`src/rtl/wb_cmd_sequencer_if.sv`:
```
// Wishbone classic bus bundle between the command sequencer (master) and
// the on-chip interconnect (slave).
//   wb_cyc_o / wb_stb_o / wb_we_o : cycle, strobe, write enable (master out)
//   wb_adr_o / wb_dat_o / wb_sel_o: byte address, write data, byte selects
//   wb_dat_i / wb_ack_i / wb_err_i: read data, acknowledge, error (slave out)
interface wb_cmd_sequencer_if;
  logic        wb_cyc_o;
  logic        wb_stb_o;
  logic        wb_we_o;
  logic [31:0] wb_adr_o;
  logic [31:0] wb_dat_o;
  logic [3:0]  wb_sel_o;
  logic [31:0] wb_dat_i;
  logic        wb_ack_i;
  logic        wb_err_i;

  modport master (
    output wb_cyc_o, wb_stb_o, wb_we_o, wb_adr_o, wb_dat_o, wb_sel_o,
    input  wb_dat_i, wb_ack_i, wb_err_i
  );

  modport slave (
    input  wb_cyc_o, wb_stb_o, wb_we_o, wb_adr_o, wb_dat_o, wb_sel_o,
    output wb_dat_i, wb_ack_i, wb_err_i
  );
endinterface

```
`src/rtl/wb_cmd_sequencer.sv`:
```
// Executes 34-bit host command words as single Wishbone classic transfers,
// returns read data / error markers as ASCII bytes to the UART transmitter
// and generates the soft-reset pulse.
//
// Ports:
//   clk, rst_n      : clock, asynchronous active-low reset
//   cmd_i[33:0]     : [33:32] opcode (00 R, 01 W, 10 A, 11 S), [31:0] argument
//   cmd_valid_i     : single-cycle command strobe
//   cmd_drop_o      : pulse, a command arrived while busy and was discarded
//   busy_o          : high whenever not idle
//   wb              : Wishbone master modport
//   tx_data_o       : byte to transmitter, held until the next load
//   tx_start_o      : single-cycle load pulse
//   tx_busy_i       : transmitter busy
//   srst_o          : active-high soft-reset pulse
//
// state     | meaning
// ----------+-----------------------------------------------------------
// IDLE      | waiting for a command; A commands complete here
// BUS       | Wishbone cycle in flight, timeout counter running
// RESP_LOAD | waiting for transmitter idle, then load the next byte
// RESP_WAIT | byte loaded; skip one cycle, then wait for busy to fall
// SRST      | srst_o asserted for SRST_CYCLES cycles
module wb_cmd_sequencer #(
  parameter int unsigned ADDR_STEP   = 4,
  parameter int unsigned TIMEOUT     = 255,
  parameter int unsigned SRST_CYCLES = 16
) (
  input  logic                clk,
  input  logic                rst_n,
  input  logic [33:0]         cmd_i,
  input  logic                cmd_valid_i,
  output logic                cmd_drop_o,
  output logic                busy_o,
  wb_cmd_sequencer_if.master  wb,
  output logic [7:0]          tx_data_o,
  output logic                tx_start_o,
  input  logic                tx_busy_i,
  output logic                srst_o
);

  localparam int TW = (TIMEOUT < 1) ? 1 : $clog2(TIMEOUT + 1);
  localparam int SW = (SRST_CYCLES < 2) ? 1 : $clog2(SRST_CYCLES + 1);

  localparam logic [TW-1:0] TMO_MAX   = TW'(TIMEOUT);
  localparam logic [SW-1:0] SRST_LOAD = SW'(SRST_CYCLES - 1);
  localparam logic [31:0]   STEP      = 32'(ADDR_STEP);

  localparam logic [1:0] OP_R = 2'b00;
  localparam logic [1:0] OP_W = 2'b01;
  localparam logic [1:0] OP_A = 2'b10;

  localparam logic [2:0] S_IDLE      = 3'd0;
  localparam logic [2:0] S_BUS       = 3'd1;
  localparam logic [2:0] S_RESP_LOAD = 3'd2;
  localparam logic [2:0] S_RESP_WAIT = 3'd3;
  localparam logic [2:0] S_SRST      = 3'd4;

  logic [2:0]    state;
  logic [31:0]   addr;
  logic [TW-1:0] tmo_cnt;
  logic [SW-1:0] srst_cnt;
  logic [31:0]   rd_data;
  logic          resp_err;
  logic [3:0]    resp_idx;
  logic          first_wait;

  logic          cyc_q;
  logic          stb_q;
  logic          we_q;
  logic [31:0]   adr_q;
  logic [31:0]   dat_q;
  logic [3:0]    sel_q;
  logic [7:0]    tx_data_q;
  logic          tx_start_q;
  logic          srst_q;
  logic          drop_q;

  logic [3:0]    nib;
  logic [7:0]    resp_byte;
  logic          resp_last;
  logic          bus_done;

  // Response byte: either "!\n" or eight hex digits (MSB first) plus "\n".
  always_comb begin
    nib = 4'h0;
    case (resp_idx[2:0])
      3'd0:    nib = rd_data[31:28];
      3'd1:    nib = rd_data[27:24];
      3'd2:    nib = rd_data[23:20];
      3'd3:    nib = rd_data[19:16];
      3'd4:    nib = rd_data[15:12];
      3'd5:    nib = rd_data[11:8];
      3'd6:    nib = rd_data[7:4];
      default: nib = rd_data[3:0];
    endcase

    resp_byte = 8'h0A;
    if (resp_err) begin
      resp_byte = (resp_idx == 4'd0) ? 8'h21 : 8'h0A;
    end else if (!resp_idx[3]) begin
      resp_byte = (nib < 4'd10) ? {4'h3, nib} : (8'h57 + {4'h0, nib});
    end

    resp_last = resp_err ? (resp_idx == 4'd1) : (resp_idx == 4'd8);
  end

  // ack/err win over a timeout that expires on the same edge.
  assign bus_done = wb.wb_ack_i || wb.wb_err_i || (tmo_cnt == TMO_MAX);

  always_ff @(posedge clk or negedge rst_n) begin
    if (!rst_n) begin
      state      <= S_IDLE;
      addr       <= '0;
      tmo_cnt    <= '0;
      srst_cnt   <= '0;
      rd_data    <= '0;
      resp_err   <= 1'b0;
      resp_idx   <= '0;
      first_wait <= 1'b0;
      cyc_q      <= 1'b0;
      stb_q      <= 1'b0;
      we_q       <= 1'b0;
      adr_q      <= '0;
      dat_q      <= '0;
      sel_q      <= '0;
      tx_data_q  <= '0;
      tx_start_q <= 1'b0;
      srst_q     <= 1'b0;
      drop_q     <= 1'b0;
    end else begin
      tx_start_q <= 1'b0;
      drop_q     <= cmd_valid_i && (state != S_IDLE);

      case (state)
        S_IDLE: begin
          if (cmd_valid_i) begin
            case (cmd_i[33:32])
              OP_A: addr <= cmd_i[31:0];
              OP_R, OP_W: begin
                state   <= S_BUS;
                cyc_q   <= 1'b1;
                stb_q   <= 1'b1;
                we_q    <= (cmd_i[33:32] == OP_W);
                adr_q   <= addr;
                dat_q   <= cmd_i[31:0];
                sel_q   <= 4'hF;
                tmo_cnt <= '0;
              end
              default: begin
                state    <= S_SRST;
                srst_q   <= 1'b1;
                srst_cnt <= SRST_LOAD;
                addr     <= '0;
              end
            endcase
          end
        end

        S_BUS: begin
          if (bus_done) begin
            cyc_q <= 1'b0;
            stb_q <= 1'b0;
            we_q  <= 1'b0;
            sel_q <= 4'h0;
            if (wb.wb_err_i || !wb.wb_ack_i) begin
              resp_err <= 1'b1;
              resp_idx <= '0;
              state    <= S_RESP_LOAD;
            end else begin
              addr <= addr + STEP;
              if (we_q) begin
                state <= S_IDLE;
              end else begin
                rd_data  <= wb.wb_dat_i;
                resp_err <= 1'b0;
                resp_idx <= '0;
                state    <= S_RESP_LOAD;
              end
            end
          end else begin
            tmo_cnt <= tmo_cnt + TW'(1);
          end
        end

        S_RESP_LOAD: begin
          if (!tx_busy_i) begin
            tx_data_q  <= resp_byte;
            tx_start_q <= 1'b1;
            first_wait <= 1'b1;
            state      <= S_RESP_WAIT;
          end
        end

        // The transmitter raises busy one cycle after the start pulse, so
        // the first cycle here must not be mistaken for "already done".
        S_RESP_WAIT: begin
          if (first_wait) begin
            first_wait <= 1'b0;
          end else if (!tx_busy_i) begin
            if (resp_last) begin
              state <= S_IDLE;
            end else begin
              resp_idx <= resp_idx + 4'd1;
              state    <= S_RESP_LOAD;
            end
          end
        end

        S_SRST: begin
          if (srst_cnt == '0) begin
            srst_q <= 1'b0;
            state  <= S_IDLE;
          end else begin
            srst_cnt <= srst_cnt - SW'(1);
          end
        end

        default: state <= S_IDLE;
      endcase
    end
  end

  assign busy_o      = (state != S_IDLE);
  assign cmd_drop_o  = drop_q;
  assign wb.wb_cyc_o = cyc_q;
  assign wb.wb_stb_o = stb_q;
  assign wb.wb_we_o  = we_q;
  assign wb.wb_adr_o = adr_q;
  assign wb.wb_dat_o = dat_q;
  assign wb.wb_sel_o = sel_q;
  assign tx_data_o   = tx_data_q;
  assign tx_start_o  = tx_start_q;
  assign srst_o      = srst_q;

endmodule

```
`src/flat_wrapper.sv`:
```
// flat-port wrapper written by rule: the top's interface ports become plain ports
module wb_cmd_sequencer_flat 
#(
  parameter int unsigned ADDR_STEP   = 4,
  parameter int unsigned TIMEOUT     = 255,
  parameter int unsigned SRST_CYCLES = 16
)
  (clk, rst_n, cmd_i, cmd_valid_i, cmd_drop_o, busy_o, tx_data_o, tx_start_o, tx_busy_i, srst_o, wb_wb_cyc_o, wb_wb_stb_o, wb_wb_we_o, wb_wb_adr_o, wb_wb_dat_o, wb_wb_sel_o, wb_wb_dat_i, wb_wb_ack_i, wb_wb_err_i);
  wb_cmd_sequencer_if wb_i ();
  input  logic clk;
  input  logic rst_n;
  input  logic [33:0] cmd_i;
  input  logic cmd_valid_i;
  output logic cmd_drop_o;
  output logic busy_o;
  output logic [7:0] tx_data_o;
  output logic tx_start_o;
  input  logic tx_busy_i;
  output logic srst_o;
  output wire logic [$bits(wb_i.wb_cyc_o)-1:0] wb_wb_cyc_o;
  output wire logic [$bits(wb_i.wb_stb_o)-1:0] wb_wb_stb_o;
  output wire logic [$bits(wb_i.wb_we_o)-1:0] wb_wb_we_o;
  output wire logic [$bits(wb_i.wb_adr_o)-1:0] wb_wb_adr_o;
  output wire logic [$bits(wb_i.wb_dat_o)-1:0] wb_wb_dat_o;
  output wire logic [$bits(wb_i.wb_sel_o)-1:0] wb_wb_sel_o;
  input wire logic [$bits(wb_i.wb_dat_i)-1:0] wb_wb_dat_i;
  input wire logic [$bits(wb_i.wb_ack_i)-1:0] wb_wb_ack_i;
  input wire logic [$bits(wb_i.wb_err_i)-1:0] wb_wb_err_i;
  assign wb_wb_cyc_o = wb_i.wb_cyc_o;
  assign wb_wb_stb_o = wb_i.wb_stb_o;
  assign wb_wb_we_o = wb_i.wb_we_o;
  assign wb_wb_adr_o = wb_i.wb_adr_o;
  assign wb_wb_dat_o = wb_i.wb_dat_o;
  assign wb_wb_sel_o = wb_i.wb_sel_o;
  assign wb_i.wb_dat_i = wb_wb_dat_i;
  assign wb_i.wb_ack_i = wb_wb_ack_i;
  assign wb_i.wb_err_i = wb_wb_err_i;
  wb_cmd_sequencer #(.ADDR_STEP(ADDR_STEP), .TIMEOUT(TIMEOUT), .SRST_CYCLES(SRST_CYCLES)) u_core (.clk(clk), .rst_n(rst_n), .cmd_i(cmd_i), .cmd_valid_i(cmd_valid_i), .cmd_drop_o(cmd_drop_o), .busy_o(busy_o), .wb(wb_i), .tx_data_o(tx_data_o), .tx_start_o(tx_start_o), .tx_busy_i(tx_busy_i), .srst_o(srst_o));
endmodule
```
`config.mk`:
```
export PLATFORM = asap7
export DESIGN_NAME = wb_cmd_sequencer_flat
export DESIGN_NICKNAME = d
export VERILOG_FILES = /design/src/rtl/wb_cmd_sequencer_if.sv /design/src/rtl/wb_cmd_sequencer.sv /design/src/flat_wrapper.sv
export SDC_FILE = /design/constraint.sdc
export NUM_CORES = 1
export LEC_CHECK = 0
export BUFFER_PORTS_ARGS = -buffer_cell BUFx2_ASAP7_75t_R
export CAP_MARGIN = 10
export CORE_MARGIN = 1.2
export CORE_UTILIZATION = 50
export CORNER = WC
export DETAILED_ROUTE_END_ITERATION = 8
export GPL_TIMING_DRIVEN = 0
export PLACE_DENSITY = 0.83
export REMOVE_ABC_BUFFERS = 1
export SLEW_MARGIN = 40
export SYNTH_ARGS = -nofsm -noshare
export SYNTH_HDL_FRONTEND = slang
export SYNTH_SLANG_ARGS = --single-unit
```
`constraint.sdc`:
```
# times in ps, capacitances in fF
create_clock -name clk -period 2040 [get_ports clk]
set_input_delay 0 -clock clk [delete_from_list [all_inputs] [get_ports clk]]
set_output_delay 0 -clock clk [all_outputs]
set_load 1 [all_outputs]
```
==> results of run 1 <==
-- power by group through the flow --
stage                     combinational [uW]  clock (uW)  sequential [uW]
after floorplan                          122           0              147
final                                    194        64.6              150
after global routing                     203        66.9              152
after detailed placement                 170           0              150
after global placement                   160           0              151
after CTS                                188        64.6              148
-- critical path, cell delays in order, from the launching register on --
cell,delay [ps]
DFFASRHQNx1,132
OR5x1,96
OR4x1,82
OR3x1,62
OR3x1,74
OR4x1,114
OR3x1,61
AO21x1,38
AO32x1,47
BUFx2,30
-- routing by layer --
| layer | GRT usage [%] | vias up | wire [um] |
|---|---|---|---|
| M7 | 0 | - | 0 |
| M2 | 23.7 | 5830 | 959 |
| M6 | 0 | 0 | 0 |
| M3 | 27.1 | 862 | 1790 |
| M5 | 2.62 | 0 | 92 |
| M4 | 3.51 | 109 | 389 |
| M1 | - | 3983 | - |
-- repair_timing --
| item | CTS | global route |
|---|---|---|
| hold buffers | 268 | 23 |
| gates resized for setup | 0 | 0 |
| hold endpoints to repair | 285 | 23 |
-- registers in the layout, indices dropped and copies added (netlist names), 3 cells and up --
register and count:
u_core.wb.wb_adr_o 32, u_core.srst_cnt 5, u_core.tmo_cnt 8, u_core.rd_data 32
u_core.addr 32, u_core.state 3, u_core.wb.wb_dat_o 32, u_core.resp_idx 4
u_core.tx_data_o 7
-- final cells by class --
class	instances	area [um2]	share of cell area (%)
clock buffer	20	3.85	2.23
clock inverter	12	1.60	0.928
inverter	136	5.95	3.44
multi-input combinational	515	50.2	29.1
sequential	162	61.4	35.5
tap	114	3.32	1.92
tie	163	7.13	4.12
timing repair buffer	508	39.4	22.8
-- cells by family after synthesis --
logic type | synth area share, %
buffers and inverters | 8.18
XOR/XNOR | 0.527
other | 0.0719
flip-flops | 50.5
AND/OR/NAND/NOR | 18.2
AO/OA/AOI/OAI | 22.6
-- worst min-delay path by stage --
stage	to	slack, ps	depth (start not counted)	from
after floorplan	u_core.addr[0]	-28	0	rst_n
after global placement	u_core.rd_data[12]	36	2	wb_wb_dat_i[12]
after detailed placement	u_core.cmd_drop_o	7	1	rst_n
after CTS	u_core.rd_data[29]	-19	5	wb_wb_dat_i[29]
after global routing	u_core.rd_data[20]	4	6	wb_wb_dat_i[20]
final	u_core.rd_data[23]	10	6	wb_wb_dat_i[23]
-- cells in the final DEF (no fill, tap or decap), types with 4 or more instances in the layout --
| master | netlist | routed |
|---|---|---|
| AO221x1 | 5 | 4 |
| OR4x1 | 11 | 11 |
| INVx1 | 136 | 136 |
| NOR2x1 | 51 | 51 |
| NAND2x1 | 57 | 57 |
| AND4x1 | 4 | 4 |
| OA211x2 | 7 | 7 |
| BUFx10 | 0 | 18 |
| OAI21x1 | 13 | 13 |
| BUFx6f | 1 | 5 |
| XNOR2x2 | 4 | 4 |
| OR2x2 | 14 | 14 |
| AND3x1 | 19 | 19 |
| OR5x1 | 5 | 5 |
| BUFx2 | 53 | 447 |
| AO21x1 | 111 | 111 |
| BUFx3 | 0 | 51 |
| AOI21x1 | 16 | 16 |
| AO22x1 | 14 | 14 |
| TIEHIx1 | 1 | 162 |
| OR3x1 | 38 | 38 |
| OA21x2 | 71 | 71 |
| AND2x2 | 43 | 43 |
| AO32x1 | 18 | 18 |
| DFFASRHQNx1 | 162 | 162 |
-- per-stage QoR --
stage | std cells | worst slack (ps) | cell area (um2) | utilization [%] | power, uW
finish | 1630 | 1292 | 173 | 72.2 | 408
global route | 1630 | 1279 | 173 | 72.2 | 422
CTS | 1605 | 1304 | 171 | 71.4 | 401
detailed placement | 1305 | 1316 | 146 | 61.0 | 319
global placement | 1243 | 1015 | 139 | 58.2 | 311
floorplan | 976 | 1173 | 125 | - | 269
==> run metrics, run 1 <==
outcome=completed; Peak VDD IR=approximately 1.2 mV; Max Fclk=1340 MHz; gr usage total=11.8%; Period minus WS final=about 750 ps; Synth area leaders=DFFASRHQNx1, AO21x1, OA21x2, INVx1, NAND2x1; IO Count=around 160; CP Max Fanout=11; Synth top cells by count=DFFASRHQNx1, INVx1, AO21x1, OA21x2, NAND2x1; syn_area_per_cell=between 0.1 and 0.15 um2; DR pass1 iterations=4; H-tree depth=4; Comb pwr share=47.5%; first-pass GRT wire length=roughly 5000 um; CTS sink count=between 150 and 200; Post-CTS Setup Inserts=0; n_diodes=0; DRT Wirelength=between 3000 and 4000 um; Synth Instances=slightly below 900; routed len/inst=between 1.5 and 2 um; Placeable Area=239 um2; # rows=57; post-synthesis instance area=around 120 um2; Via Count=between 10000 and 15000; CTS Root Cell=BUFx4; Setup TNS Final=0 ps; Initial Util=roughly half; post-synth top area share=between 50% and 60%; sequential share of power=36.6%; DR vias/cell=about 6.6; NetSw=147 uW; WP data required=around 2200 ps; number of global-route vias before repair=approximately 10000; Die Span X=between 15 and 20 um; Worst-Margin Slew=between 150 and 200 ps; Layout Nets=1575; hpwl dp=roughly 2000 um; yosys warns=1; r2r setup slk=~1300 ps; GRT overflow=0; reg2reg path depth=9; most frequent cell after synthesis=DFFASRHQNx1; Clock transition at path regs=approximately 27 ps; synth unique cells=33; internal power=~260 uW; Setup crit start=u_core.addr[2]; CTS tree=built; Max Cap Viol=0; number of remaining DRC errors=0; startpoint types=flip-flop; Worst R2R End=u_core.addr[29]; Die Y=about 18 um; Clock Power Share=15.8%; Fin Hold WS=9.97 ps; WS Path Type=flip-flop to flip-flop; Worst Hold Class=input pin to flip-flop; leak pwr=1.82 uW; final hold violation count=0; TritonCTS Buffers=17; CP Data Arrival Time=865 ps; Main synth FF type=DFFASRHQNx1; final setup fails=0; post-synth top area cell=DFFASRHQNx1; clk buf depth=2; FF+latch count, synth=~160; switch share=~36%; die area=between 300 and 400 um2; FFs w/ async S/R, synth=100%; Slew HR=about half; critical path endpoint=u_core.addr[29]; Seq/Total Area, Yosys=between 50% and 60%; Power per Cell Area=about 2400 nW/um2; synth-to-layout area growth=42.1%; clock latency at the later pin of the worst-skew pair=125 ps; period utilization=36.7%; FILL cells=970; fraction of layout cells with a size suffix above 1=a little under half; DRT antenna net count=0; reg2reg start=u_core.addr[2]; RSZ-0062 raised after global routing=no; I/O Buffers=about 150; Worst setup EP type=flip-flop; worst clock skew=8.94 ps; largest net degree at the start of global routing=46; 1st-iter DRT viols=245; max-slew violation count=0; routability-driven placement congestion ratio=between 0.5 and 0.6
Power figures use the tool's default switching activity.
==> run 2, diff against run 1 <==
- clock period: 2040 -> 710 ps (I/O delays scaled with it)
==> run metrics, run 2 (synthesis results as in run 1) <==
outcome=completed; post-route total power=1170 uW (+190%); Power per Cell Area=6760 nW/um2 (+190%); die area=324 um2 (unchanged); Initial Util=50.8% (unchanged); final cell count without fillers=1638 (+0.49%); Worst-Margin Slew=165 ps (+1.90 ps); Die Y=18 um (unchanged); 1st-iter DRT viols=284 (+16%); Layout Nets=1583 (+0.51%); # rows=57 (unchanged); Die Span X=18 um (unchanged); commonest non-fill, non-tap cell in the layout=BUFx2; clock latency at the later pin of the worst-skew pair=125 ps (about the same); synth-to-layout area growth=42.6%; Clock Power Share=15.8% (about the same); Placeable Area=239 um2 (unchanged); CTS sink count=162 (unchanged); FILL cells=953 (-1.8%); period utilization=96.4% (+60 points); Worst setup EP type=flip-flop; number of global-route vias before repair=10259 (+0.0097%); first-pass GRT wire length=5010 um (about the same); routed len/inst=1.98 um (about the same); gr usage total=11.8% (+0.031 points); DR vias/cell=6.61 (-0.11%); final hold violation count=0 (unchanged); RSZ-0062 raised after global routing=no; switch share=36.2% (+0.090 points); CP Max Fanout=10 (-1); CTS Root Cell=BUFx4; DR pass1 iterations=4 (unchanged); Comb pwr share=47.9% (+0.4 points); Slew HR=48.4% (-0.59 points); WS Path Type=flip-flop to flip-flop; fraction of layout cells with a size suffix above 1=45.4% (+0.35 points); worst clock skew=9.19 ps (+0.244 ps); clk buf depth=2 (unchanged); hpwl dp=2000 um (unchanged); Via Count=10825 (+0.38%); Clock transition at path regs=26 ps (about the same); Worst Hold Class=input pin to flip-flop; NetSw=424 uW (+190%); IO Count=155 (unchanged); Placed Instances=1305 (unchanged); pre-CTS WS=-14.4 ps (-1330 ps); sequential share of power=36.3% (-0.3 points); Peak VDD IR=3.35 mV (+190%); CP Data Arrival Time=780 ps (-85 ps); routability-driven placement congestion ratio=0.523 (unchanged); final setup fails=0 (unchanged); internal power=747 uW (+190%); GRT overflow=0 (unchanged); DRT Wirelength=3250 um (+0.46%); number of remaining DRC errors=0 (unchanged); I/O Buffers=153 (unchanged); H-tree depth=4 (unchanged); Period minus WS final=684 ps (-64.0 ps); Max Fclk=1460 MHz (+9.3%); DRT antenna net count=0 (unchanged); largest net degree at the start of global routing=46 (unchanged); max-slew violation count=0 (unchanged); WP data required=806 ps (-1351 ps); startpoint types=flip-flop; Max Cap Viol=0 (unchanged); leak pwr=1.83 uW (+0.58%); CTS tree=built; Setup TNS Final=0 ps (unchanged); TritonCTS Buffers=17 (unchanged); n_diodes=0 (unchanged); commonest non-fill, non-tap cells in the layout=BUFx2, DFFASRHQNx1, TIEHIx1; min setup slack post-route=25.7 ps (-1266 ps)
==> run 2: cell count changes in the layout (fill, tap and decap cells not counted) <==
cell / previous run / this run
OR4x1: 11 / 10
OR4x2: 0 / 1
BUFx2: 447 / 454
BUFx3: 51 / 52
==> run 2: power by group through the flow <==
stage / clock, uW / sequential (uW) / combinational, uW
floorplan: 0 / 422 / 350
global placement: 0 / 434 / 458
detailed placement: 0 / 429 / 485
CTS: 185 / 422 / 543
global route: 192 / 431 / 588
finish: 185 / 425 / 562
==> run 2: final cells by class <==
| class | count | area (um2) | area share [%] |
|---|---|---|---|
| Clock inverter | 12 | 1.60 | 0.924 |
| Tie cell | 163 | 7.13 | 4.11 |
| Timing Repair Buffer | 516 | 40.0 | 23.0 |
| Inverter | 136 | 5.95 | 3.43 |
| Multi-Input combinational cell | 515 | 50.3 | 29.0 |
| Sequential cell | 162 | 61.4 | 35.4 |
| Tap cell | 114 | 3.32 | 1.92 |
| Clock buffer | 20 | 3.85 | 2.22 |
==> run 2: worst paths after layout <==
kind	cells past startpoint	end	start	slack, ps
worst max-delay path	8	u_core.addr[28]	u_core.addr[6]	26
min in group asynchronous	6	u_core.cmd_drop_o	rst_n	20
worst min-delay path	6	u_core.rd_data[23]	wb_wb_dat_i[23]	9
max in group asynchronous	8	u_core.wb.wb_adr_o[5]	rst_n	487
worst min register to register	1	u_core.tx_data_o[4]	u_core.tx_data_o[4]	86
worst max register to register	8	u_core.addr[28]	u_core.addr[6]	26
==> run 2: worst max-delay path, cell delays in order (launching register included) <==
cell and delay (ps):
DFFASRHQNx1 95, OR5x1 97, OR4x1 83, OR3x1 62, OR3x1 74, OR4x2 103
OR4x1 64, OA211x2 60, NOR2x2 15
==> run 2: layer usage <==
layer | GRT usage, % | vias up | wire, um
M6 | 0 | 0 | 0
M5 | 2.87 | 0 | 99
M3 | 27.0 | 848 | 1790
M2 | 23.8 | 5864 | 969
M4 | 3.51 | 114 | 387
M7 | 0 | - | 0
M1 | - | 3999 | -
==> run 2: what timing repair did <==
| action | 4_1_cts | 5_1_grt |
|---|---|---|
| hold endpoints to repair | 285 | 22 |
| pin swaps | 0 | 1 |
| endpoints found under the setup margin | 1 | 1 |
| setup buffers | 3 | 5 |
| hold buffers | 269 | 22 |
| resized for setup | 1 | 0 |
==> run 2: stage by stage <==
stage               instance area [um2]  hold WS (ps)  utilization, %
detailed placement                  146          7.18            61.0
floorplan                           125         -28.2               -
CTS                                 171         -18.8            71.5
global placement                    139          36.1            58.2
finish                              174          9.20            72.5
global route                        174          4.09            72.5
==> run 3, diff against run 2 <==
- RECOVER_POWER: not set -> 25
==> run metrics, run 3 (synthesis results as in run 1) <==
clock latency at the later pin of the worst-skew pair=125 ps (about the same); Clock transition at path regs=26 ps (about the same); Via Count=10806 (-0.18%); Worst setup EP type=flip-flop; commonest non-fill, non-tap cells in the layout=BUFx2, DFFASRHQNx1, TIEHIx1; fraction of layout cells with a size suffix above 1=45.4% (unchanged); first-pass GRT wire length=5010 um (unchanged); Max Fclk=1460 MHz (about the same); CTS Root Cell=BUFx4; FILL cells=959 (+0.63%); DR vias/cell=6.60 (-0.18%); GR peak layer=M3; post-placement cell area=146 um2 (unchanged); max-slew violation count=9 (+9); Placeable Area=239 um2 (unchanged); IO Count=155 (unchanged); Period minus WS final=685 ps (+0.243 ps); Slew HR=-0.262% (-49 points); commonest non-fill, non-tap cell in the layout=BUFx2; WS Path Type=flip-flop to flip-flop; Peak VDD IR=3.34 mV (-0.24%); NetSw=423 uW (-0.15%); # rows=57 (unchanged); Max Cap Viol=0 (unchanged); die area=324 um2 (unchanged); Worst path top cell family by delay=simple AND/OR/NAND/NOR gates; Buf/Inv on CP=0 (unchanged); 1st-iter DRT viols=268 (-5.6%); failing checks=max-slew violations; gr usage total=11.8% (unchanged); I/O Buffers=153 (unchanged); Clock Power Share=15.8% (about the same); grt M4 use=3.51% (unchanged); M3 Track Usage GR=27.0% (unchanged); clk buf depth=2 (unchanged); DR pass1 iterations=4 (unchanged); routed len/inst=1.98 um (-0.22%); Comb pwr share=47.9% (about the same); Layout Nets=1583 (unchanged); Power per Cell Area=6780 nW/um2 (+0.39%); Worst-Margin Slew=321 ps (+156 ps); Max stage delay cell, worst path=OR4x2; Setup TNS Final=0 ps (unchanged); number of remaining DRC errors=0 (unchanged); Die Span X=18 um (unchanged); largest net degree at the start of global routing=46 (unchanged); switch share=36.2% (about the same); GRT overflow=0 (unchanged); Worst Hold Class=input pin to flip-flop; WP data required=806 ps (about the same); M2 Use GR=23.8% (unchanged); max incr delay on CP=103 ps (about the same); DRT Wirelength=3240 um (-0.22%); internal power=746 uW (-0.15%); Critical Path, Cell by Cell=OR5x1, OR4x1, OR3x1, OR3x1, OR4x2, OR4x1, OA211x2, NOR2x2; number of global-route vias before repair=10259 (unchanged); outcome=finished with violations; RSZ-0062 raised after global routing=no; leak pwr=1.81 uW (-1.2%); Post-Route Utilization=72.1% (-0.39 points); synth-to-layout area growth=41.8%; r2r setup slk=25 ps (about the same); hpwl dp=2000 um (unchanged); Initial Util=50.8% (unchanged); DRT antenna net count=0 (unchanged); TritonCTS Buffers=17 (unchanged); period utilization=96.4% (about the same); final instance area=173 um2 (-0.54%); CP Max Fanout=10 (unchanged); CTS sink count=162 (unchanged); final hold violation count=0 (unchanged); worst clock skew=8.76 ps (-0.431 ps); startpoint types=flip-flop; final setup fails=0 (unchanged); n_diodes=0 (unchanged); routability-driven placement congestion ratio=0.523 (unchanged); CP Data Arrival Time=780 ps (about the same); H-tree depth=4 (unchanged); Die Y=18 um (unchanged); CTS tree=built; post-route total power=1170 uW (-0.15%); sequential share of power=36.3% (about the same)
run 3: changes by cell type in the layout (fill, tap and decap cells not counted):
| cell | change |
|---|---|
| BUFx24 | -1 |
| BUFx2 | +3 |
| BUFx4 | +1 |
| BUFx8 | -1 |
| BUFx16f | -2 |
run 3: power groups by stage:
stage / logic, uW / registers [uW] / clock network (uW)
6_report: 560 / 425 / 185
3_3_place_gp: 458 / 434 / 0
2_1_floorplan: 350 / 422 / 0
3_5_place_dp: 485 / 429 / 0
5_1_grt: 586 / 431 / 192
4_1_cts: 543 / 422 / 185
run 3: path summary, 6_finish.rpt:
check / from / to / depth (start not counted)
worst max-delay path: u_core.addr[6] / u_core.addr[28] / 8
worst min-delay path: wb_wb_dat_i[23] / u_core.rd_data[23] / 6
worst max register to register: u_core.addr[6] / u_core.addr[28] / 8
worst min register to register: u_core.tx_data_o[3] / u_core.tx_data_o[3] / 1
max in group asynchronous: rst_n / u_core.addr[15] / 8
min in group asynchronous: rst_n / u_core.cmd_drop_o / 6
run 3: routing by layer:
layer / share of wire [%] / wire [um]
M2: 30 / 970
M3: 55 / 1790
M4: 12 / 382
M5: 3.1 / 101
M6: 0 / 0
M7: 0 / 0
run 3: worst register-to-register path: stages, from the launching register on:
cell and delay (ps):
DFFASRHQNx1 95, OR5x1 97, OR4x1 83, OR3x1 63, OR3x1 74, OR4x2 104
OR4x1 65, OA211x2 60, NOR2x2 15
run 3: cell type report:
cell class	instances	area [um2]	share of cell area (%)
Clock inverter	12	1.60	0.929
Multi-Input combinational cell	515	50.3	29.1
Sequential cell	162	61.4	35.6
Clock buffer	20	3.85	2.23
Timing Repair Buffer	516	39.1	22.6
Tap cell	114	3.32	1.93
Tie cell	163	7.13	4.13
Inverter	136	5.95	3.45
run 3: repair_timing:
| item | 4_1_cts | 5_1_grt |
|---|---|---|
| setup endpoints to repair | 1 | 1 |
| pin swaps | 0 | 1 |
| hold buffers | 269 | 22 |
| endpoints found under the hold margin | 285 | 22 |
| setup buffers | 3 | 5 |
| resized for setup | 1 | 0 |
run 3: metrics by stage:
stage / hold slack [ps] / setup slack, ps / std cells
final: 9.05 / 25.5 / 1638
after global routing: 4.09 / 14.3 / 1638
after CTS: -18.8 / 2.38 / 1609
after detailed placement: 7.18 / -14.4 / 1305
after global placement: 36.1 / -315 / 1243
after floorplan: -28.2 / -157 / 976
